[config.mk]
export PLATFORM = asap7
export DESIGN_NAME = if_id_pipe
export DESIGN_NICKNAME = d
export VERILOG_FILES = /design/src/rtl/if_id_pipe.sv
export SDC_FILE = /design/constraint.sdc
export NUM_CORES = 1
export LEC_CHECK = 0
export BUFFER_PORTS_ARGS = -buffer_cell BUFx2_ASAP7_75t_R
export CORE_ASPECT_RATIO = 2
export CORE_MARGIN = 1
export CORE_UTILIZATION = 57
export CORNER = BC
export CTS_CLUSTER_SIZE = 20
export DETAILED_ROUTE_END_ITERATION = 7
export PLACE_DENSITY_LB_ADDON = 0.05
export SLEW_MARGIN = 20
export SYNTH_ARGS = -nofsm -noshare
export SYNTH_HDL_FRONTEND = slang
export SYNTH_SLANG_ARGS = --single-unit
[constraint.sdc]
# times in ps, capacitances in fF
create_clock -name CLK -period 250 [get_ports CLK]
set_clock_uncertainty 15 [all_clocks]
set_input_delay 12.5 -clock CLK [delete_from_list [all_inputs] [get_ports CLK]]
set_output_delay 12.5 -clock CLK [all_outputs]
set_load 1 [all_outputs]
[src/rtl/if_id_pipe.sv]
// IF/ID 2-entry skid buffer between fetch and decode with flush.
// Optional perf counters enabled by IF_ID_PIPE_PERF_CNT_EN.
module if_id_pipe #(
  parameter int unsigned  N   = 32,
  parameter logic [N-1:0] NOP = '0
) (
  input  logic         CLK,
  input  logic         RST,
  input  logic [N-1:0] inst_i,
  input  logic [N-1:0] pc_i,
  input  logic         valid_i,
  output logic         ready_o,
  input  logic         flush_i,
  output logic [N-1:0] inst_o,
  output logic [N-1:0] pc_o,
  output logic         valid_o,
  input  logic         ready_i
`ifdef IF_ID_PIPE_PERF_CNT_EN
  ,
  output logic [15:0]  stall_cnt_o,
  output logic [15:0]  flush_cnt_o
`endif
);

  typedef enum logic [1:0] {
    EMPTY,
    ONE,
    FULL
  } occ_e;

  occ_e         state_q, state_d;
  logic [N-1:0] hd_inst_q, hd_inst_d;
  logic [N-1:0] hd_pc_q, hd_pc_d;
  logic [N-1:0] tl_inst_q, tl_inst_d;
  logic [N-1:0] tl_pc_q, tl_pc_d;
  logic         ready_q, ready_d;
  logic         push, pop;

  assign valid_o = (state_q != EMPTY);
  assign ready_o = ready_q;
  assign inst_o  = hd_inst_q;
  assign pc_o    = hd_pc_q;

  assign push = valid_i & ready_q;
  assign pop  = valid_o & ready_i;

  always_comb begin
    state_d   = state_q;
    hd_inst_d = hd_inst_q;
    hd_pc_d   = hd_pc_q;
    tl_inst_d = tl_inst_q;
    tl_pc_d   = tl_pc_q;
    if (flush_i) begin
      state_d   = EMPTY;
      hd_inst_d = NOP;
    end else begin
      unique case (state_q)
        EMPTY: begin
          if (push) begin
            state_d   = ONE;
            hd_inst_d = inst_i;
            hd_pc_d   = pc_i;
          end
        end
        ONE: begin
          unique case (1'b1)
            push & ~pop: begin
              state_d   = FULL;
              tl_inst_d = inst_i;
              tl_pc_d   = pc_i;
            end
            ~push & pop: begin
              state_d   = EMPTY;
              hd_inst_d = NOP;
            end
            push & pop: begin
              hd_inst_d = inst_i;
              hd_pc_d   = pc_i;
            end
            default: ;
          endcase
        end
        FULL: begin
          if (pop) begin
            state_d   = ONE;
            hd_inst_d = tl_inst_q;
            hd_pc_d   = tl_pc_q;
          end
        end
        default: state_d = EMPTY;
      endcase
    end
    ready_d = (state_d != FULL);
  end

  always_ff @(posedge CLK or negedge RST) begin
    if (!RST) begin
      state_q   <= EMPTY;
      ready_q   <= 1'b0;
      hd_inst_q <= NOP;
      hd_pc_q   <= '0;
      tl_inst_q <= '0;
      tl_pc_q   <= '0;
    end else begin
      state_q   <= state_d;
      ready_q   <= ready_d;
      hd_inst_q <= hd_inst_d;
      hd_pc_q   <= hd_pc_d;
      tl_inst_q <= tl_inst_d;
      tl_pc_q   <= tl_pc_d;
    end
  end

`ifdef IF_ID_PIPE_PERF_CNT_EN
  logic [15:0] stall_cnt_q, flush_cnt_q;
  logic [1:0]  occ, drop;
  logic [16:0] fsum;

  // An entry popped during the flush cycle was consumed, not discarded.
  assign occ  = (state_q == FULL) ? 2'd2 :
                (state_q == ONE)  ? 2'd1 : 2'd0;
  assign drop = flush_i ? (occ - {1'b0, pop}) : 2'd0;
  assign fsum = {1'b0, flush_cnt_q} + {15'd0, drop};

  always_ff @(posedge CLK or negedge RST) begin
    if (!RST) begin
      stall_cnt_q <= '0;
      flush_cnt_q <= '0;
    end else begin
      if (valid_o && !ready_i && stall_cnt_q != 16'hFFFF)
        stall_cnt_q <= stall_cnt_q + 16'd1;
      flush_cnt_q <= fsum[16] ? 16'hFFFF : fsum[15:0];
    end
  end

  assign stall_cnt_o = stall_cnt_q;
  assign flush_cnt_o = flush_cnt_q;
`endif

endmodule

[asap7_excerpts/config.mk]
# Some lines of asap7/config.mk
# A value set with ?= is a default, which the design's own settings replace.
export DONT_USE_CELLS          = *x1p*_ASAP7* *xp*_ASAP7*
export DONT_USE_CELLS          += SDF* ICG*
export IO_PLACER_H             ?= M4
export IO_PLACER_V             ?= M5
export MIN_ROUTING_LAYER       ?= M2
export MIN_CLK_ROUTING_LAYER   ?= M4
export MAX_ROUTING_LAYER       ?= M7
[asap7_excerpts/tech.lef]
# Some lines of asap7/lef/asap7_tech_1x_201209.lef
LAYER M2
  TYPE ROUTING ;
  DIRECTION HORIZONTAL ;
  WIDTH 0.018 ;
  PITCH 0.045 0.036 ;
END M2
LAYER M3
  TYPE ROUTING ;
  DIRECTION VERTICAL ;
  PITCH 0.036 ;
  WIDTH 0.018 ;
END M3
LAYER M4
  TYPE ROUTING ;
  DIRECTION HORIZONTAL ;
  PITCH 0.048 ;
  WIDTH 0.024 ;
END M4
LAYER M5
  TYPE ROUTING ;
  DIRECTION VERTICAL ;
  PITCH 0.048 ;
  WIDTH 0.024 ;
END M5
LAYER M6
  TYPE ROUTING ;
  DIRECTION HORIZONTAL ;
  PITCH 0.064 ;
  WIDTH 0.032 ;
END M6
LAYER M7
  TYPE ROUTING ;
  DIRECTION VERTICAL ;
  PITCH 0.064 ;
  WIDTH 0.032 ;
  TYPE ROUTING ;
  DIRECTION VERTICAL ;
END M7
# Some lines of asap7/lef/asap7sc7p5t_28_R_1x_220121a.lef
SITE asap7sc7p5t
  CLASS CORE ;
  SIZE 0.054 BY 0.270 ;
END asap7sc7p5t
[asap7_excerpts/setRC.tcl]
# Some lines of asap7/setRC.tcl
# kohm/um and fF/um, for estimates until the routed wires are extracted.
set_layer_rc -layer M2 -resistance 4.62311E-02 -capacitance 1.84542E-01
set_layer_rc -layer M3 -resistance 3.63251E-02 -capacitance 1.53955E-01
set_layer_rc -layer M4 -resistance 2.03083E-02 -capacitance 1.89434E-01
set_layer_rc -layer M5 -resistance 1.93005E-02 -capacitance 1.71593E-01
set_layer_rc -layer M6 -resistance 1.18619E-02 -capacitance 1.76146E-01
set_layer_rc -layer M7 -resistance 1.25311E-02 -capacitance 1.47030E-01
set_wire_rc -signal -resistance 3.23151E-02 -capacitance 1.73323E-01
set_wire_rc -clock -resistance 5.13971E-02 -capacitance 1.44549E-01
[asap7_excerpts/cells.lib]
/* An excerpt, not the whole library; the values are those that the flow read. It holds, for a
   selection of cell families, the type with the most total area after synthesis of the first run.
   Some cells of the worst setup path after synthesis of the first run are included. Some of that
   path's arcs have their delay table, in full. The other tables are samples, cut to their first
   index points. All files have the units and conditions of the first. Everything else is left out.
   */
/* asap7/lib/NLDM/asap7sc7p5t_AO_RVT_FF_nldm_211120.lib.gz */
library (asap7sc7p5t_AO_RVT_FF_nldm_211120) {
  delay_model : table_lookup;
  capacitive_load_unit (1,ff);
  leakage_power_unit : "1pW";
  time_unit : "1ps";
  voltage_unit : "1V";
  nom_temperature : 0;
  nom_voltage : 0.77;
  operating_conditions (PVT_0P77V_0C) {
    process : 1;
    temperature : 0;
    voltage : 0.77;
  }
  cell (AO21x1_ASAP7_75t_R) {
    area : 0.08748;
    leakage_power () {
      value : 82.0151;
    }
    pin (Y) {
      direction : output;
      function : "(A1 * A2) + (B)";
    }
    pin (A1) {
      direction : input;
      capacitance : 0.620008;
      rise_capacitance : 0.620008;
      fall_capacitance : 0.611597;
    }
    pin (A2) {
      direction : input;
      capacitance : 0.634173;
      rise_capacitance : 0.634173;
      fall_capacitance : 0.634001;
    }
    pin (B) {
      direction : input;
      capacitance : 0.634463;
      rise_capacitance : 0.626818;
      fall_capacitance : 0.634463;
    }
  }
}
/* asap7/lib/NLDM/asap7sc7p5t_INVBUF_RVT_FF_nldm_220122.lib.gz */
library (asap7sc7p5t_INVBUF_RVT_FF_nldm_211120) {
  lu_table_template (delay_template_7x7_x1) {
    variable_1 : input_net_transition;
    variable_2 : total_output_net_capacitance;
  }
  cell (BUFx2_ASAP7_75t_R) {
    area : 0.0729;
    pin (Y) {
      direction : output;
      function : "A";
      timing () {
        related_pin : "A";
        timing_sense : positive_unate;
        timing_type : combinational;
        cell_fall (delay_template_7x7_x1) {
          index_1 ("5, 10, 20, 40, 80, 160, 320");
          index_2 ("1.44, 2.88, 5.76, 11.52, 23.04, 46.08, 92.16");
          values ( \
            "13.3951, 15.6055, 19.421, 26.363, 39.8217, 66.6058, 120.096", \
            "15.033, 17.2451, 21.0313, 27.9712, 41.4448, 68.2199, 121.71", \
            "18.1586, 20.3794, 24.1683, 31.066, 44.5322, 71.325, 124.821", \
            "22.9131, 25.2633, 29.1814, 36.1697, 49.6531, 76.4239, 129.922", \
            "29.5341, 32.0679, 36.0939, 43.2757, 56.7233, 83.4518, 136.725", \
            "38.7051, 41.5085, 45.8997, 53.2235, 66.7106, 93.3994, 146.873", \
            "51.8613, 55.0698, 59.9474, 67.7138, 81.4166, 108.192, 161.789" \
          );
        }
      }
    }
    pin (A) {
      direction : input;
      capacitance : 0.577042;
      rise_capacitance : 0.577042;
      fall_capacitance : 0.576706;
    }
  }
  cell (INVx1_ASAP7_75t_R) {
    area : 0.04374;
    leakage_power () {
      value : 32.6162;
    }
    pin (Y) {
      direction : output;
      function : "!A";
      timing () {
        related_pin : "A";
        timing_sense : negative_unate;
        timing_type : combinational;
        cell_fall (delay_template_7x7_x1) {
          index_1 ("5, 10, 20, 40, 80, 160, 320");
          index_2 ("0.72, 1.44, 2.88, 5.76, 11.52, 23.04, 46.08");
          values ( \
            "4.69356, 6.37879, 9.72935, 16.3992, 29.7051, 56.2699, 109.458", \
            "5.91043, 7.93671, 11.3697, 17.9746, 31.2557, 57.8164, 110.967", \
            "7.4414, 10.1602, 14.3589, 21.2492, 34.4354, 61.0358, 114.182", \
            "9.35102, 13.0167, 18.6943, 27.2499, 40.9069, 67.4718, 120.526", \
            "11.6061, 16.525, 24.021, 35.6269, 53.035, 80.1167, 133.667", \
            "14.0438, 20.6049, 30.6629, 45.8437, 69.4384, 104.651, 159.314", \
            "15.9662, 24.7547, 38.2493, 58.9832, 90.5531, 137.12, 207.424" \
          );
        }
      }
    }
    pin (A) {
      direction : input;
      capacitance : 0.683716;
      rise_capacitance : 0.683678;
      fall_capacitance : 0.683716;
    }
  }
}
/* asap7/lib/NLDM/asap7sc7p5t_SIMPLE_RVT_FF_nldm_211120.lib.gz */
library (asap7sc7p5t_SIMPLE_RVT_FF_nldm_250407) {
  cell (AND3x1_ASAP7_75t_R) {
    area : 0.08748;
    cell_leakage_power : 64.4823;
    leakage_power () {
      value : 64.4823;
    }
    pin (Y) {
      direction : output;
      function : "(A * B * C)";
    }
    pin (A) {
      direction : input;
      capacitance : 0.653322;
      rise_capacitance : 0.652422;
      fall_capacitance : 0.653322;
    }
    pin (B) {
      direction : input;
      capacitance : 0.612447;
      rise_capacitance : 0.612447;
      fall_capacitance : 0.601276;
    }
    pin (C) {
      direction : input;
      capacitance : 0.645417;
      rise_capacitance : 0.645417;
      fall_capacitance : 0.633478;
    }
  }
}
/* asap7/lib/NLDM/asap7sc7p5t_SEQ_RVT_FF_nldm_220123.lib */
library (asap7sc7p5t_SEQ_RVT_FF_nldm_220123) {
  power_lut_template (passive_power_template_7x1) {
    variable_1 : input_transition_time;
  }
  cell (DFFASRHQNx1_ASAP7_75t_R) {
    area : 0.37908;
    leakage_power () {
      value : 190.671;
    }
    pin (QN) {
      direction : output;
      function : "IQN";
    }
    pin (CLK) {
      direction : input;
      capacitance : 0.503152;
      rise_capacitance : 0.503152;
      fall_capacitance : 0.502958;
      internal_power () {
        when : "(!D * !RESETN * !SETN * !QN)";
        rise_power (passive_power_template_7x1) {
          index_1 ("5, 10, 20");
          values ( \
            "0.3345, 0.32966, 0.324972" \
          );
        }
      }
    }
    pin (D) {
      direction : input;
      capacitance : 0.623429;
      rise_capacitance : 0.623429;
      fall_capacitance : 0.620511;
    }
    pin (RESETN) {
      direction : input;
      capacitance : 0.802909;
      rise_capacitance : 0.802909;
      fall_capacitance : 0.800303;
    }
    pin (SETN) {
      direction : input;
      capacitance : 1.16446;
      rise_capacitance : 1.16211;
      fall_capacitance : 1.16446;
    }
    ff (IQN,IQNN) {
      clear : "!SETN";
      clocked_on : "CLK";
      next_state : "!D";
      preset : "!RESETN";
    }
  }
}
* The excerpt's cells in the synthesized netlist of the first run
Instances and area:
- DFFASRHQNx1 | number 131, area 49.659 µm²
- AO21x1 | number 129, area 11.285 µm²
- AND3x1 | number 67, area 5.861 µm²
- INVx1 | number 132, area 5.774 µm²
- BUFx2 | number 37, area 2.697 µm²
- types not in the excerpt (18) | number 190, area 19.596 µm²
- total | number 686, area 94.872 µm²

* Worst setup path after synthesis of the first run, arc by arc
OpenSTA, ideal clock, no wires.
Launch: path type register -> register, clock arrival at the launching flip-flop 0.0 ps
Arcs:
- DFFASRHQNx1 | arc CLK -> QN, edge in and out rise -> rise, input transition 0.0 ps, load capacitance 5.22 fF, arc delay 52.7 ps
- INVx1 | arc A -> Y, edge in and out rise -> fall, input transition 40.8 ps, load capacitance 3.51 fF, arc delay 20.7 ps
- AND3x1 | arc A -> Y, edge in and out fall -> fall, input transition 25.9 ps, load capacitance 1.23 fF, arc delay 16.7 ps
- OR4x1 | arc B -> Y, edge in and out fall -> fall, input transition 8.9 ps, load capacitance 0.58 fF, arc delay 23.9 ps
- BUFx2 | arc A -> Y, edge in and out fall -> fall, input transition 9.2 ps, load capacitance 4.40 fF, arc delay 19.0 ps
- BUFx2 | arc A -> Y, edge in and out fall -> fall, input transition 14.0 ps, load capacitance 13.34 fF, arc delay 31.4 ps
- OAI22x1 | arc A2 -> Y, edge in and out fall -> rise, input transition 35.7 ps, load capacitance 0.62 fF, arc delay 13.1 ps
At the end point: arrival time 177.4 ps, data required time 219.3 ps, path slack 42.0 ps

==> results of run 1 <==
[kinds of logic (layout without fill, tap and decap cells)]
| kind of cell | count (synthesis) | in the layout | synth area share (%) |
|---|---|---|---|
| and+or+nand+nor | 174 | 174 | 16.4 |
| other | 1 | 131 | 0.0461 |
| AOI/OAI and AO/OA | 196 | 196 | 20.6 |
| DFF | 131 | 131 | 52.3 |
| buffers and inverters | 184 | 657 | 10.6 |
[per-layer routing]
metal / up-vias / share of wire (%)
M1: 3272 / -
M2: 4568 / 29
M3: 644 / 57
M4: 107 / 10
M5: 0 / 3.8
M6: 0 / 0
M7: - / 0
[layout make-up]
cell class              count  area, µm²
clock buffers              22       4.21
clock inverters            10      0.875
fillers                   635       21.3
inverters                 133       5.85
multi-input cells         370       35.3
flip-flops and latches    131       49.7
well taps                 134       3.91
tie cells                 131       5.73
repair buffers            492       37.3
[tightest hold or removal path, stage by stage]
cell	delay [ps]
BUFx2_ASAP7_75t_R	10
BUFx2_ASAP7_75t_R	12
BUFx2_ASAP7_75t_R	12
BUFx2_ASAP7_75t_R	13
AO21x1_ASAP7_75t_R	14
BUFx2_ASAP7_75t_R	13
[power by group through the flow]
stage | Combinational (mW) | Clock [mW] | Sequential, mW
2_1_floorplan | 0.460 | 0 | 1.03
3_3_place_gp | 0.591 | 0 | 1.04
3_5_place_dp | 0.601 | 0 | 1.05
4_1_cts | 0.784 | 0.840 | 1.04
5_1_grt | 0.876 | 0.863 | 1.05
6_report | 0.843 | 0.839 | 1.04
[flip-flops by register name, summed over array words and instances, names as in the netlist]
register   cells
tl_inst_q     32
pc_o          32
inst_o        32
state_q        2
tl_pc_q       32
ready_o        1
[cell usage in the layout (no fill, tap or decap), drive strengths merged, types with 32 or more instances in the layout]
master	n
AND3	67
AO21	129
BUF	514
DFFASRHQN	131
INV	143
NOR2	66
OA21	34
OAI22	32
OR3	32
TIEHI	131
[through the flow]
| stage | power, mW | instances | setup slack [ps] |
|---|---|---|---|
| final | 2.72 | 1423 | 11.6 |
| after global routing | 2.79 | 1423 | 0.822 |
| after CTS | 2.66 | 1303 | 19.1 |
| after detailed placement | 1.65 | 1053 | 30.9 |
| after global placement | 1.63 | 1053 | 34.9 |
| after floorplan | 1.49 | 816 | 42.0 |
[worst min path at each step]
stage	startpoint	end	slack, ps	depth (start not counted)
final	pc_i[1]	tl_pc_q[1]$_DFFE_PN0P_	1	6
after detailed placement	RST	pc_o[25]$_DFFE_PN0P_	5	1
after global routing	pc_i[27]	tl_pc_q[27]$_DFFE_PN0P_	-0.08	6
after CTS	ready_i	state_q[1]$_DFF_PN0_	-38	3
after global placement	RST	pc_o[25]$_DFFE_PN0P_	6	1
after floorplan	RST	inst_o[0]$_DFFE_PN0P_	-19	0
[what timing repair did]
action / 4_1_cts / 5_1_grt
endpoints found under the hold margin: 262 / 117
gates resized for setup: 0 / 0
hold buffers: 218 / 120
==> impl_summary.log, run 1 <==
INFO  metric largest_net_degree_at_the_start_of_global_routing = 73
INFO  metric port_buffers = between 100 and 150
INFO  metric vias = about 8600
INFO  metric maxSlewViolCount = 0
INFO  metric max_slew.worst_pin.slew = around 110 ps
INFO  metric r2r-end = tl_pc_q[14]$_DFFE_PN0P_
INFO  metric drt_wl_total = 2430 µm
INFO  metric hold_ws = 1.06 ps
INFO  metric wl_m4 = 245 µm
INFO  metric dominantRegCellSynth = DFFASRHQNx1_ASAP7_75t_R
INFO  metric rsz0062_at_grt = false
INFO  metric grt_first_pass_wirelength = around 3600 µm
INFO  metric p_int = between 1.5 and 2 mW
INFO  metric synth_area_leader_cell = DFFASRHQNx1_ASAP7_75t_R
INFO  metric core-area = approximately 160 µm²
INFO  metric globalplace.congestion = roughly 0.56
INFO  metric post_route_cells_drive_above_1_share = between 40% and 50%
INFO  metric worst-path-buf-inv = 4
INFO  metric synth_most_common_cell = INVx1_ASAP7_75t_R
INFO  metric numClockSinks = 131
INFO  metric ys_warn_count = 1
INFO  metric floorplan.initialDensity = 57.8%
INFO  metric detailed_route_iter0_violations = approximately 200
INFO  metric ys_ff_latch = about 130
INFO  metric netlist-cell-type-count = 23
INFO  metric total_switching_power = 0.819 mW
INFO  metric antenna-diode-count = 0
INFO  metric hold_class = primary input to flop
INFO  metric die_area = approximately 230 µm²
INFO  metric regToRegSetupSlack = between 10 and 15 ps
INFO  metric via_count_of_the_first_global_routing_pass = between 7000 and 8000
INFO  metric ctsLongestPathBuffers = 2
INFO  metric post-route-period-util = a little over nine tenths
INFO  metric data_arrival_at_the_endpoint_of_the_critical_path = ~280 ps
INFO  metric path_cells = BUFx6f, INVx1, AND5x2, BUFx24, NOR2x1, AO21x1, BUFx2
INFO  metric h-tree-depth = 4
INFO  metric clock_power_share = 30.8%
INFO  metric worst-path-stages = 7
INFO  metric syn2layout_area_growth = 50.6%
INFO  metric grt_overflow = 0
INFO  metric drt_first_pass_iters = 4
INFO  metric timing.critical_path.fanout_max = between 70 and 80
INFO  metric seq_power_share = between 30% and 40%
INFO  metric die_x = approximately 11 µm
INFO  metric post-route-drc-count = 0
INFO  metric num_rows = between 60 and 70
INFO  metric cts_buf_count = 17
INFO  metric setup_total_negative_slack = 0 ps
INFO  metric floorplan.io_pins = about 140
INFO  metric combined_area_of_all_synthesized_cells = 94.9 µm²
INFO  metric placed_area = 113 µm²
INFO  metric grt.m4_usage = between 3 and 4%
INFO  metric globalRoute.busiestLayer = M3
INFO  metric drtAntennaViolNets = 0
INFO  metric globalRoutem3Util = 28.7%
INFO  metric final_core_util = 87.0%
INFO  metric estimated_wirelength_of_the_detail_placed_design = approximately 1400 µm
INFO  metric relSlewSlack = about 67%
INFO  metric reg2reg_from = state_q[0]$_DFF_PN0_
INFO  metric power.combinational.fraction = around 31%
INFO  metric status = complete, no violations
INFO  metric synthDominantCellAreaShare = a little over half
INFO  metric syn_avg_cell_area = between 0.1 and 0.15 µm²
INFO  metric setup.worst_path.end_class = flop
INFO  metric clock.fmax = 4200 MHz
INFO  metric worst_ep_required_time = 292 ps
INFO  metric count_of_max_cap_constraint_violations = 0
INFO  metric gr-usage-m2 = between 20% and 30%
INFO  metric yosys-top-cells-area = DFFASRHQNx1_ASAP7_75t_R, AO21x1_ASAP7_75t_R, AND3x1_ASAP7_75t_R
INFO  metric synth.top_cells.by_count = INVx1_ASAP7_75t_R, DFFASRHQNx1_ASAP7_75t_R, AO21x1_ASAP7_75t_R
INFO  metric cpLargestDelayFamily = buffers and inverters
INFO  metric total_leakage_power = around 70 nW
INFO  metric total_grt_usage = 12.2%
INFO  metric root_buffer = BUFx4_ASAP7_75t_R
INFO  metric setup.worst_path.class = flop to flop
INFO  metric power.switching_fraction = around 30%
INFO  metric tritoncts = built
INFO  metric post-route-cell-area = ~140 µm²
INFO  metric r2r_cell_count = 7
INFO  metric synthesized_instance_count = roughly 690
INFO  metric critical_path.endpoint = tl_pc_q[14]$_DFFE_PN0P_
INFO  metric critical_path.startpoint_type = flop
INFO  metric detail_route.wl_per_cell = approximately 1.7 µm
INFO  metric detailroute.wirelength.m3 = 1390 µm
INFO  metric min_period = approximately 240 ps
INFO  metric viasPerCell = 6.04
INFO  metric critical_path.startpoint = state_q[0]$_DFF_PN0_
INFO  metric hold_violations = 0
INFO  metric power.density_cell_area = ~19000 nW/µm²
INFO  metric cts_setup_buffers = 0
INFO  metric wl_m2 = 702 µm
INFO  metric vdd_drop_max = 0.00685 V
INFO  metric async_sr_flop_fraction = 100%
INFO  metric critical-path-slowest-cell = DFFASRHQNx1_ASAP7_75t_R
INFO  metric layout.nets = ~1300
INFO  metric clock_latency_at_the_later_pin_of_the_worst_skew_pair = between 60 and 70 ps
INFO  metric report.final.setup_viol = 0
INFO  metric clkTransAtPathRegs = between 10 and 15 ps
INFO  metric timing.critical_path.slowest_cell_delay = 46 ps
INFO  metric register_area_share_after_synthesis = 52.3%
INFO  metric floorplan.die.height = 20.2 µm
Note: power is estimated with default switching activity, not from simulation.
==> run 2, diff against run 1 <==
BUFFER_PORTS_ARGS = default   (was -buffer_cell BUFx2_ASAP7_75t_R)
CORE_UTILIZATION = 40   (was 57)
DONT_BUFFER_PORTS = 1   (was default)
==> impl_summary.log, run 2 (same netlist as run 1, synthesis figures left out) <==
INFO  metric count_of_max_cap_constraint_violations = 0 (unchanged)
INFO  metric drt_wl_total = 2390 µm (was 2430 µm)
INFO  metric seq_power_share = 34.8% (was 38.2%)
INFO  metric status = finished with violations (was complete, no violations)
INFO  metric power.switching_fraction = 26.7% (was 30.1%)
INFO  metric critical-path-slowest-cell = AND5x2_ASAP7_75t_R (was DFFASRHQNx1_ASAP7_75t_R)
INFO  metric post_route_cells_drive_above_1_share = 42.3% (was 43.9%)
INFO  metric tritoncts = built (unchanged)
INFO  metric setup.worst_path.class = flop to flop (unchanged)
INFO  metric clkTransAtPathRegs = 9 ps (was 12 ps)
INFO  metric port_buffers = 0 (was 134)
INFO  metric total_grt_usage = 8.87% (was 12.2%)
INFO  metric hold_ws = -22.2 ps (was 1.06 ps)
INFO  metric via_count_of_the_first_global_routing_pass = 6976 (was 7924)
INFO  metric most-common-layout-cells = BUFx2_ASAP7_75t_R, INVx1_ASAP7_75t_R, DFFASRHQNx1_ASAP7_75t_R, TIEHIx1_ASAP7_75t_R, AO21x1_ASAP7_75t_R (unchanged)
INFO  metric die_x = 12.9 µm (was 11.1 µm)
INFO  metric critical_path.startpoint_type = flop (unchanged)
INFO  metric grt_first_pass_wirelength = 3480 µm (was 3580 µm)
INFO  metric path_cells = INVx1, AND5x2, BUFx6f, NOR2x1, AO21x1, BUFx2, BUFx2, BUFx2 (was BUFx6f, INVx1, AND5x2, BUFx24, NOR2x1, AO21x1, BUFx2)
INFO  metric h-tree-depth = 4 (unchanged)
INFO  metric p_int = 2.19 mW (was 1.90 mW)
INFO  metric antenna-diode-count = 0 (unchanged)
INFO  metric post-route-period-util = 95.4% (was 95.3%)
INFO  metric numClockSinks = 131 (unchanged)
INFO  metric root_buffer = BUFx8_ASAP7_75t_R (was BUFx4_ASAP7_75t_R)
INFO  metric power.combinational.fraction = 26.2% (was 31.0%)
INFO  metric final_common_cell = BUFx2_ASAP7_75t_R (unchanged)
INFO  metric hold_violations = 19 (was 0)
INFO  metric ctsLongestPathBuffers = 2 (unchanged)
INFO  metric min_period = 239 ps (was 238 ps)
INFO  metric num_rows = 80 (was 67)
INFO  metric relSlewSlack = 31.1% (was 66.8%)
INFO  metric globalplace.congestion = 0.527 (was 0.557)
INFO  metric layout.nets = 1309 (was 1345)
INFO  metric vdd_drop_max = 0.0140 V (was 0.00685 V)
INFO  metric clock_power_share = 39.0% (was 30.8%)
INFO  metric vias = 8112 (was 8591)
INFO  metric largest_net_degree_at_the_start_of_global_routing = 132 (was 73)
INFO  metric detailed_route_iter0_violations = 152 (was 201)
INFO  metric drt_first_pass_iters = 4 (unchanged)
INFO  metric die_area = 306 µm² (was 225 µm²)
INFO  metric core-area = 234 µm² (was 164 µm²)
INFO  metric total_switching_power = 0.796 mW (was 0.819 mW)
INFO  metric viasPerCell = 5.75 (was 6.04)
INFO  metric clock.fmax = 4190 MHz (was 4200 MHz)
INFO  metric post-route-drc-count = 0 (unchanged)
INFO  metric timing.critical_path.slowest_cell_delay = 58 ps (was 46 ps)
INFO  metric hold_class = primary input to flop (unchanged)
INFO  metric floorplan.die.height = 23.8 µm (was 20.2 µm)
INFO  metric power.density_cell_area = 20900 nW/µm² (was 19100 nW/µm²)
INFO  metric total_leakage_power = 69.6 nW (was 69.0 nW)
INFO  metric dp_cells = 947 (was 1053)
INFO  metric estimated_wirelength_of_the_detail_placed_design = 1360 µm (was 1400 µm)
INFO  metric drtAntennaViolNets = 0 (unchanged)
INFO  metric max_slew.worst_pin.slew = 221 ps (was 106 ps)
INFO  metric floorplan.io_pins = 135 (unchanged)
INFO  metric rsz0062_at_grt = false (unchanged)
INFO  metric timing.critical_path.fanout_max = 15 (was 72)
INFO  metric finalNonFillerCells = 1412 (was 1423)
INFO  metric data_arrival_at_the_endpoint_of_the_critical_path = 275 ps (was 280 ps)
INFO  metric violations = negative hold slack
INFO  metric clock_latency_at_the_later_pin_of_the_worst_skew_pair = 58 ps (was 63 ps)
INFO  metric syn2layout_area_growth = 50.8% (was 50.6%)
INFO  metric cp_common_cell = BUFx2_ASAP7_75t_R
INFO  metric setup_total_negative_slack = 0 ps (unchanged)
INFO  metric cts_buf_count = 17 (unchanged)
INFO  metric detail_route.wl_per_cell = 1.69 µm (was 1.71 µm)
INFO  metric worst_ep_required_time = 287 ps (was 292 ps)
INFO  metric maxSlewViolCount = 0 (unchanged)
INFO  metric grt_overflow = 0 (unchanged)
INFO  metric setup.worst_path.end_class = flop (unchanged)
INFO  metric report.final.setup_viol = 0 (unchanged)
INFO  metric floorplan.initialDensity = 40.5% (was 57.8%)
run 2: cell types whose count changed in the layout (fill, tap and decap cells not counted), sizes merged:
cell and change:
BUF -28, INV -9
run 2: repair_timing:
action / 4_1_cts / 5_1_grt
setup buffers: 0 / 0
endpoints found under the hold margin: 262 / 114
hold buffers: 198 / 236
run 2: path summary, 6_finish.rpt:
| check | cells after the start | slack (ps) | from | endpoint |
|---|---|---|---|---|
| min in group asynchronous | 5 | -7 | RST | inst_o[27]$_DFFE_PN0P_ |
| worst max register to register | 8 | 11 | state_q[0]$_DFF_PN0_ | tl_inst_q[15]$_DFFE_PN0P_ |
| worst min-delay path | 4 | -22 | inst_i[14] | tl_inst_q[14]$_DFFE_PN0P_ |
| worst min register to register | 1 | 24 | inst_o[10]$_DFFE_PN0P_ | inst_o[10]$_DFFE_PN0P_ |
| worst max-delay path | 8 | 11 | state_q[0]$_DFF_PN0_ | tl_inst_q[15]$_DFFE_PN0P_ |
| max in group asynchronous | 5 | 150 | RST | tl_pc_q[26]$_DFFE_PN0P_ |
run 2: critical path, delay by kind of cell (launching register included):
kind / cells / cell delay [ps]
buffers and inverters: 5 / 79
flip-flops: 1 / 50
AO/OA/AOI/OAI: 1 / 16
AND/OR/NAND/NOR: 2 / 66
run 2: power groups by stage:
stage                     clock network (mW)  logic, mW  registers, mW
after CTS                               1.18      0.628           1.04
after detailed placement                   0      0.494           1.05
after global placement                     0      0.489           1.04
after global routing                    1.20      0.823           1.05
after floorplan                            0      0.460           1.03
final                                   1.16      0.782           1.04
run 2: metal layers:
metal	wire, µm	track usage [%]	up-vias
M7	0	0	-
M6	0	0	0
M5	67	2.67	0
M4	167	3.05	68
M3	1320	19.5	372
M2	831	17.9	4473
M1	-	-	3199
run 2: stage by stage:
step                      total power [mW]  util (%)  cell area (µm²)  worst slack, ps
after floorplan                       1.49         -              101             42.0
after global placement                1.53      44.3              104             37.6
after detailed placement              1.54      44.3              104             33.8
after CTS                             2.84      53.7              126             21.2
after global routing                  3.07      61.0              143             4.17
final                                 2.98      61.0              143             11.5
run 2: layout make-up:
type                            instances  area [µm²]
Clock inverter                          1      0.0729
Sequential cell                       131        49.7
Fill cell                            1224        91.4
Inverter                              133        5.85
Clock buffer                           30        7.26
Tap cell                              160        4.67
Tie cell                              131        5.73
Timing Repair Buffer                  456        34.5
Multi-Input combinational cell        370        35.3
